## src/rtl/baud_tick_pkg.sv

```systemverilog
// Shared constants and configuration record for the baud tick generator.
package baud_tick_pkg;

  localparam int DEF_INT_W  = 16;
  localparam int DEF_FRAC_W = 4;
  localparam int DEF_OSR_W  = 8;

  localparam int MIN_INT = 1;
  localparam int MIN_OSR = 1;

  typedef struct packed {
    logic [DEF_INT_W-1:0]  int_div;
    logic [DEF_FRAC_W-1:0] frac;
    logic [DEF_OSR_W-1:0]  osr;
  } baud_cfg_t;

endpackage

```

## src/rtl/frac_tick_counter.sv

```systemverilog
// Oversample period counter with a fractional accumulator; the period stretches
// by one clock whenever the accumulator addition at its end will carry.
module frac_tick_counter
  import baud_tick_pkg::*;
#(
  parameter int INT_W  = DEF_INT_W,
  parameter int FRAC_W = DEF_FRAC_W
) (
  input  logic              clk_i,
  input  logic              reset_n_i,
  input  logic              clear_i,
  input  logic [INT_W-1:0]  int_i,
  input  logic [FRAC_W-1:0] frac_i,
  output logic              tick_evt_o,
  output logic              os_tick_o
);

  logic [INT_W:0]  cnt_q, cnt_d;
  logic [INT_W:0]  last_cnt;
  logic [FRAC_W-1:0] acc_q, acc_d;
  logic [FRAC_W:0]   acc_sum;
  logic              os_tick_q;

  assign acc_sum  = {1'b0, acc_q} + {1'b0, frac_i};
  // int_i is already clamped to >= 1, so the subtraction cannot wrap.
  assign last_cnt = {1'b0, int_i} - (INT_W+1)'(1) + {{INT_W{1'b0}}, acc_sum[FRAC_W]};

  assign tick_evt_o = !clear_i && (cnt_q == last_cnt);

  always_comb begin
    // NOTE: every always_comb output gets a default first so no latch is inferred.
    cnt_d = cnt_q + (INT_W+1)'(1);
    acc_d = acc_q;
    if (clear_i) begin
      cnt_d = '0;
      acc_d = '0;
    end else if (tick_evt_o) begin
      cnt_d = '0;
      acc_d = acc_sum[FRAC_W-1:0];
    end
  end

  // NOTE: sequential state uses non-blocking assignments so all registers update together.
  always_ff @(posedge clk_i or negedge reset_n_i) begin
    if (!reset_n_i) begin
      cnt_q     <= '0;
      acc_q     <= '0;
      os_tick_q <= 1'b0;
    end else begin
      cnt_q     <= cnt_d;
      acc_q     <= acc_d;
      os_tick_q <= tick_evt_o;
    end
  end

  assign os_tick_o = os_tick_q;

endmodule

```

## src/rtl/baud_tick_gen.sv

```systemverilog
// UART clock-enable generator: oversample, bit and mid-bit ticks with a
// double-buffered configuration that switches only on bit boundaries.
module baud_tick_gen
  import baud_tick_pkg::*;
#(
  parameter int INT_W  = DEF_INT_W,
  parameter int FRAC_W = DEF_FRAC_W,
  parameter int OSR_W  = DEF_OSR_W
) (
  input  logic              clk_i,
  input  logic              reset_n_i,
  input  logic              enable_i,
  input  logic              sync_i,
  input  logic              cfg_valid_i,
  output logic              cfg_ready_o,
  input  logic [INT_W-1:0]  cfg_int_i,
  input  logic [FRAC_W-1:0] cfg_frac_i,
  input  logic [OSR_W-1:0]  cfg_osr_i,
  output logic              os_tick_o,
  output logic              bit_tick_o,
  output logic              mid_tick_o,
  output logic              cfg_pending_o
);

  typedef struct packed {
    logic [INT_W-1:0]  int_div;
    logic [FRAC_W-1:0] frac;
    logic [OSR_W-1:0]  osr;
  } cfg_t;

  localparam cfg_t RESET_CFG = '{int_div: INT_W'(MIN_INT), frac: '0, osr: OSR_W'(MIN_OSR)};

  cfg_t act_q, act_d;
  cfg_t shadow_q, shadow_d;
  logic pending_q, pending_d;
  logic started_q;
  logic [OSR_W-1:0] b_q, b_d, b_next;
  logic bit_tick_q, bit_tick_d;
  logic mid_tick_q, mid_tick_d;

  logic [INT_W-1:0] n_eff;
  logic [OSR_W-1:0] r_eff;
  logic clear, tick_evt, wrap, bit_evt, apply, accept;

  assign n_eff = (act_q.int_div < INT_W'(MIN_INT)) ? INT_W'(MIN_INT) : act_q.int_div;
  assign r_eff = (act_q.osr < OSR_W'(MIN_OSR)) ? OSR_W'(MIN_OSR) : act_q.osr;

  // The first enabled edge restarts phase exactly like a sync pulse.
  assign clear = sync_i || !enable_i || !started_q;

  frac_tick_counter #(
    .INT_W  (INT_W),
    .FRAC_W (FRAC_W)
  ) u_os_cnt (
    .clk_i      (clk_i),
    .reset_n_i  (reset_n_i),
    .clear_i    (clear),
    .int_i      (n_eff),
    .frac_i     (act_q.frac),
    .tick_evt_o (tick_evt),
    .os_tick_o  (os_tick_o)
  );

  assign wrap    = (b_q == r_eff - OSR_W'(1));
  assign b_next  = wrap ? '0 : b_q + OSR_W'(1);
  assign bit_evt = tick_evt && wrap;

  assign accept = cfg_valid_i && !pending_q;
  assign apply  = pending_q && (sync_i || !enable_i || bit_evt);

  always_comb begin
    b_d        = b_q;
    bit_tick_d = 1'b0;
    mid_tick_d = 1'b0;
    act_d      = act_q;
    shadow_d   = shadow_q;
    pending_d  = pending_q;

    if (clear) begin
      b_d = '0;
    end else if (tick_evt) begin
      b_d        = b_next;
      bit_tick_d = wrap;
      mid_tick_d = (b_next == (r_eff >> 1));
    end

    // accept and apply are mutually exclusive: one needs pending clear, the other set.
    if (apply) begin
      act_d     = shadow_q;
      pending_d = 1'b0;
    end else if (accept) begin
      shadow_d  = '{int_div: cfg_int_i, frac: cfg_frac_i, osr: cfg_osr_i};
      pending_d = 1'b1;
    end
  end

  always_ff @(posedge clk_i or negedge reset_n_i) begin
    if (!reset_n_i) begin
      act_q      <= RESET_CFG;
      shadow_q   <= '0;
      pending_q  <= 1'b0;
      started_q  <= 1'b0;
      b_q        <= '0;
      bit_tick_q <= 1'b0;
      mid_tick_q <= 1'b0;
    end else begin
      act_q      <= act_d;
      shadow_q   <= shadow_d;
      pending_q  <= pending_d;
      started_q  <= enable_i;
      b_q        <= b_d;
      bit_tick_q <= bit_tick_d;
      mid_tick_q <= mid_tick_d;
    end
  end

  assign bit_tick_o    = bit_tick_q;
  assign mid_tick_o    = mid_tick_q;
  assign cfg_pending_o = pending_q;
  assign cfg_ready_o   = !pending_q;

endmodule

```

## config.mk

```make
export PLATFORM = ihp-sg13g2
export DESIGN_NAME = baud_tick_gen
export DESIGN_NICKNAME = d
export VERILOG_FILES = /design/src/rtl/baud_tick_pkg.sv /design/src/rtl/frac_tick_counter.sv /design/src/rtl/baud_tick_gen.sv
export SDC_FILE = /design/constraint.sdc
export NUM_CORES = 1
export LEC_CHECK = 0
export ABC_AREA = 1
export CAP_MARGIN = 20
export CORE_ASPECT_RATIO = 1.75
export CORE_MARGIN = 20
export CORE_UTILIZATION = 56
export CTS_CLUSTER_SIZE = 4
export DETAILED_ROUTE_END_ITERATION = 10
export DONT_BUFFER_PORTS = 1
export GPL_ROUTABILITY_DRIVEN = 0
export PLACE_DENSITY = 0.86
export SYNTH_ARGS = -nofsm -noshare
export SYNTH_HDL_FRONTEND = slang
export SYNTH_SLANG_ARGS = --single-unit
```

## constraint.sdc

```tcl
create_clock -name clk_i -period 2.1 [get_ports clk_i]
set_input_delay 0.105 -clock clk_i [delete_from_list [all_inputs] [get_ports clk_i]]
set_output_delay 0.105 -clock clk_i [all_outputs]
set_load 0.02 [all_outputs]
```

[Word-level counts from Yosys, hierarchy flattened]
Index checks and enable logic that the tools add are counted.
Storage, ports and cells
  bits in registers: 90
  word-level logic and storage cells: 55
  output and inout bits: 5
  input bits: 33
Operators by class
  bitwise gates (word level): 1
  eq/ne operators: 3
  add/sub/neg operators: 6
  order comparisons: 2
  multiplexer cells: 15
  reductions and logical operators: 14
Operator list (count)
  $mux 17: 2
  $mux 8: 4
  $add 17x1->17: 1
  $add 17x1->17 const B: 1
  $eq 17x17->1: 1
  $sub 16x1->17 const B: 1
  $lt 16x1->1 const B: 1
  $mux 16: 1
  $add 8x1->8 const B: 1
  $eq 8x7->1: 1
  $eq 8x8->1: 1
  $lt 8x1->1 const B: 1
  $mux 4: 2
  $sub 8x1->8 const B: 1
  $mux 1: 6
  $add 4x4->5: 1
  $logic_and 1x1->1: 4
  $logic_not 1->1: 4
  $reduce_bool 2->1: 2
  $logic_or 1x1->1: 3
  $reduce_and 2->1: 1
  $not 1->1: 1

[Logic depth before layout (Yosys ltp)]
  depth in word-level cells: 11
  gate-level depth with buffers: 25
  mapped depth without buffers: 23

[Cells and area by module]
A second synthesis with hierarchy kept.
Second synthesis, totals
  cell total of the unflattened synthesis: 588
  area total of the unflattened synthesis: 8730.9 um^2
By module, submodules not included
  baud_tick_gen: instances 1, cells an instance 353, area each 5704.5 um^2, seq. area each 3331.2 um^2
  frac_tick_counter: instances 1, cells an instance 235, area each 3026.4 um^2, seq. area each 1077.8 um^2

[Worst setup path after synthesis]
No wires, ideal clock.
  kind: register to register
  start point: register act_q[23] (netlist name)
  end point: register act_q[21] (netlist name)
  data arrival time: 1.970 ns
  required time: 1.982 ns
  path buffers: 2
  path slack: 0.012 ns
  clock period less this slack: 2.088 ns
  cell stages (with the launch flop): 22
  setup time: 0.118 ns
  cell sequence: dfrbpq_1 nor2_1 nand2_1 nor2_1 a21oi_2 nand4_1 nor3_2 nand3_1 nor3_2 nand3_1 nand2b_1 nand3_1 nand2_1 nand2_2 nor2_2 nand3_1 nand2_2 nand2_2 buf_8 buf_16 nand2_2 nand2_2
On the way
  word-level cells in the longest chain between the ends: 9
RTL lines
  start: declaration: line baud_tick_gen.sv:33  | cfg_t act_q, act_d;
  start signal: assignment: line baud_tick_gen.sv:107  | act_q <= act_d;
  $lt 16x1->1: line baud_tick_gen.sv:45  | assign n_eff = (act_q.int_div < INT_W'(MIN_INT)) ? INT_W'(MIN_INT) : act_q.int_div;
  $mux 16 *: line baud_tick_gen.sv:45
  $sub 16x1->17 *: line frac_tick_counter.sv:26  | assign last_cnt = {1'b0, int_i} - (INT_W+1)'(1) + {{INT_W{1'b0}}, acc_sum[FRAC_W]};
  $add 17x1->17 *: line frac_tick_counter.sv:26
  $eq 17x17->1 *: line frac_tick_counter.sv:28  | assign tick_evt_o = !clear_i && (cnt_q == last_cnt);
  $logic_and 1x1->1 *: line frac_tick_counter.sv:28
  $logic_and 1x1->1 *: line baud_tick_gen.sv:66  | assign bit_evt = tick_evt && wrap;
  $logic_or 1x1->1 *: line baud_tick_gen.sv:69  | assign apply = pending_q && (sync_i || !enable_i || bit_evt);
  $logic_and 1x1->1 *: line baud_tick_gen.sv:69
Every way passes the cells marked *; elsewhere a longest branch is shown, timed or not.
A chain may end at the register's enable or synchronous reset.

[Final worst setup path]
  start point: register act_q[9] (netlist name)
  end point: register act_q[1] (netlist name)
On the way
  word-level cells in the longest chain between the ends: 7
RTL lines
  $add 4x4->5: line frac_tick_counter.sv:24  | assign acc_sum = {1'b0, acc_q} + {1'b0, frac_i};
  $add 17x1->17: line frac_tick_counter.sv:26
  $eq 17x17->1: line frac_tick_counter.sv:28
  $logic_and 1x1->1: line frac_tick_counter.sv:28
  $logic_and 1x1->1: line baud_tick_gen.sv:66
  $logic_or 1x1->1: line baud_tick_gen.sv:69
  $logic_and 1x1->1: line baud_tick_gen.sv:69
Every way passes these cells.

==> results <==
- The number of detailed-route iterations in the first pass is 5.
- The run finished, with violations left.
- Data arrives at the worst endpoint at 3.30 ns.
- The clock reaches the later pin of the worst-skew pair after 0.30 ns.
- In the layout the commonest cells are buf_1 (132), dfrbpq_1 (87), nand2_2 (71), nand2_1 (71), inv_1 (60).
- The worst setup path is of the reg2reg kind.
- Static timing analysis puts the maximum clock frequency at 320.1 MHz.
- The distinct cell type count of the synthesized netlist is 30.
- The mux share of post-synthesis cell area is 5.346%.
- Across the run, the number of max-cap violations was 0.
- The clock transition at the register clock pins on the worst setup and hold paths after CTS is 0.03 ns.
- The most frequent standard cell in the layout excluding fill and tap cells is buf_1.
- For this run, the register share of the synthesized area comes to 49.97%.
- The number of buffers inserted by port buffering is 0.
- The endpoint required time on the critical path is 2.27 ns.
- The headroom to the max-slew limit is 86.49%.
- Detailed placement finished with a half-perimeter wire length of 11.09 mm.
- Along the worst hold path, the cell count comes to 1.
- The startpoint class of the critical path is a flip-flop.
- Counting the fill cells in the layout gives 438.
- The tightest min-delay check is of the in2reg type.
- The DRC violation total after the first TritonRoute iteration is 915.
- The longest clock path from root to sink contains 2 buffers.
- Counting I/O delays and the setup requirement, the final critical path takes 3.124 ns.
- The number of clock buffers added by TritonCTS is 17.
- The share of total power consumed by net switching is 26.37%.
- The largest voltage drop on the vdd net is 4.729 mV.
- The power per standard cell area is 484.0 nW/um2.
- In this run, synthesis produced a sequential element count of 90.
- The number of antenna violations at the first check in global routing is 0.
- Of all nets on the critical path, the largest fanout is 8.
- In this run the critical register-to-register path is launched from act_q[9]$_DFFE_PN0P_.
- The launch instance of the worst min-delay path is enable_i.
- The number of nets still failing antenna checks after routing is 0.
- The post-place setup slack is -0.2392 ns.
- The area fraction in compound gates after synthesis is 3.146%.
- The analysis attributes to cell leakage a power of 0.3567 uW.
- The area growth from synthesis to layout is 35.41%.
- The sequential cell fraction of total power is 48.1%.
- For hold timing, the worst endpoint is started_q$_DFF_PN0_.
- The worst register-to-register path has a setup slack of -1.02 ns.
- The design received a total of 0 well taps at floorplan.
- The total congestion overflow is 0.
- The floorplan step defined a die boundary enclosing 27790 um2.
- The clock sink count is 90.
- The highest layer touched by signal routing is Metal5.
- The clock tree skew after final layout is 0.009891 ns.
- Dividing the detail-routed wire length by the instance count gives 42.12 um.
- The number of pins with negative max-slew slack in the final report is 0.
- The sum of Metal4 wire segment lengths after detailed routing is 7.668 mm.
- The number of diodes added for antenna fixing is 0.
- The combinational family with the most area after synthesis is simple AND/OR/NAND/NOR gates.
- The mapped netlist covers 8823 um2.
- Summed over all nets, wire length on Metal3 after detailed routing comes to 11.00 mm.
- Across every metal layer, demand over resource in global routing totals 11.88%.
- The pin count of the biggest net entering global routing is 56.
- After synthesis, the mean cell area works out to 15.90 um2.
- The period utilization is 148.8%.
- The checks that failed: fanout limit, setup timing.
- The first-pass GRT wire length is 35.70 mm.
- The tree is rooted in a buf_8.
- The initial core utilization is 57.41%.
- The routed wire length is 32.01 mm.
- The number of cells on the worst reg-to-reg path is 25.
- The number of global-route vias before repair is 4944.
- The height of the die is 206.1 um.
- For the pin with the worst max-slew slack, the measured transition is 0.3389 ns.
- Setup repair after global routing could not meet its margin everywhere.
- The post-synthesis share of cell area spent on xor and xnor gates is 4.935%.
- In the post-route analysis, the smallest setup slack over all paths is -1.024 ns.
- The final route contains 5917 vias.
- In this run the critical register-to-register path is captured at act_q[1]$_DFFE_PN0P_.
- The die outline width is 134.9 um.
- Once layout is complete, the utilization of the core stands at 77.74%.
- After detailed routing, the number of vias per cell comes to 7.786.
- The number of nets handed over by synthesis was 588.
- The count of endpoints failing hold in the final timing report was 0.
- For this run, the number of Yosys warnings is 1.
- The final net count is 789.
- The max-fanout violation count is 1.
- The worst slack on hold paths is 0.2134 ns.
- The number of endpoints failing setup at the final stage is 61.
- In this run the power spent charging and discharging nets is 1525 uW.
- The sort of element at the end of the critical path is a flip-flop.
- The total placed instance area is 9344 um2.
- The dominant register cell in the synthesized netlist is dfrbpq_1.
- The initialized floorplan defines 43 standard-cell rows.
- The share of total power in the clock network is 30.8%.
- The H-tree was split into 4 levels.
- The I/O pin total is 38.
- The final standard cell area without fillers is 11950 um2.
- The fraction of layout cells with a size suffix above 1 is 21.32%.
- The sum of routed wire segments on Metal2 is 13.03 mm.
- The logic gate share of total power is 21.1%.
- The internal portion of total power is 4257 uW.
- After floorplanning, the core was sized to cover 15370 um2.
- The detailed-route DRC error count is 0.
- The simple-gate area share of the yosys netlist is 30.00%.
- The gate count of the mapped netlist is 555.
- The CTS tree is built.
synthesized netlist by cell type (4+ instances only):
library cell  instances  area [um2]
nor3_1               22       199.6
nand2_1              93       675.0
mux2_1               26       471.7
nand4_1               4       43.55
nand3_1              55       499.0
nor2_1               57       413.7
dfrbpq_1             90        4409
nand3b_1              4       50.80
buf_1                 5       36.29
nand2_2              49       533.4
nor2b_1               5       45.36
a21oi_1              14       127.0
buf_2                 4       36.29
o21ai_1              15       136.1
inv_1                54       293.9
xnor2_1              23       333.8
nand2b_1              6       54.43
xor2_1                7       101.6
sequential cells by signal, summed over array words and instances (netlist names):
signal              flops
act_q                  28
shadow_q               28
u_os_cnt.cnt_q         17
b_q                     8
u_os_cnt.acc_q          4
bit_tick_o              1
cfg_pending_o           1
mid_tick_o              1
started_q               1
u_os_cnt.os_tick_o      1
critical path, cell delays in order, from the launching register on:
cell	delay, ns
dfrbpq_2	0.21
nor2_2	0.08
o21ai_1	0.12
nand2_2	0.07
nand2_2	0.08
nand2_2	0.06
buf_1	0.09
buf_1	0.12
nand3_1	0.14
nor2_1	0.15
nand2_1	0.20
o21ai_1	0.19
nand2_1	0.10
xnor2_1	0.11
nor3_1	0.11
nand2_1	0.12
nor2_2	0.08
nand2_2	0.07
nor2_2	0.08
nand3_1	0.17
nand2_2	0.09
buf_8	0.10
buf_16	0.08
buf_16	0.07
nand3_1	0.17
nand2_2	0.11
cells by family after synthesis:
group / after synthesis
XOR/XNOR: 30
AO/OA/AOI/OAI: 30
flip-flops: 90
AND/OR/NAND/NOR: 306
multiplexers: 26
buffers and inverters: 73
per-stage QoR:
step	total power, uW	TNS, ns	cells
4_1_cts	5292	-11.64	734
2_1_floorplan	3287	0	555
3_3_place_gp	3457	-2.475	630
6_report	5782	-49.69	760
3_5_place_dp	3512	-6.804	630
5_1_grt	5864	-55.36	760
worst max-delay path by stage:
stage / start / end / cells past startpoint
6_report: act_q[9]$_DFFE_PN0P_ / act_q[1]$_DFFE_PN0P_ / 25
4_1_cts: u_os_cnt.acc_q[1]$_DFFE_PN0P_ / act_q[4]$_DFFE_PN0P_ / 23
2_1_floorplan: act_q[23]$_DFFE_PN0P_ / act_q[21]$_DFFE_PN0P_ / 21
5_1_grt: act_q[9]$_DFFE_PN0P_ / act_q[1]$_DFFE_PN0P_ / 26
3_3_place_gp: act_q[9]$_DFFE_PN0P_ / act_q[8]$_DFFE_PN0P_ / 22
3_5_place_dp: act_q[9]$_DFFE_PN0P_ / act_q[24]$_DFFE_PN0P_ / 22
final cells by class:
type	count	area, um2	area share [%]
multi-input cells	392	4081	34.15
flip-flops and latches	90	4414	36.95
clock inverters	6	32.66	0.2733
inverters	57	326.6	2.733
repair buffers	198	2344	19.62
clock buffers	17	749.3	6.272
metal layers:
metal | vias to the layer above | GRT usage [%]
Metal5 | - | 0
Metal4 | 84 | 2.599
Metal3 | 866 | 13.58
Metal2 | 2707 | 34.13
Metal1 | 2260 | -
power by group through the flow:
stage	clock network, uW	registers (uW)	logic (uW)
5_1_grt	1820	2790	1260
6_report	1780	2780	1220
3_5_place_dp	0	2730	777
4_1_cts	1680	2730	882
3_3_place_gp	0	2720	736
2_1_floorplan	0	2750	540
what timing repair did:
action / CTS / global route
hold buffers: 32 / 0
setup endpoints to repair: 59 / 61
pin swaps: 16 / 33
setup buffers: 52 / 44
gates resized for setup: 46 / 50
hold endpoints to repair: 85 / 0
(Power assumes the default switching activity.)
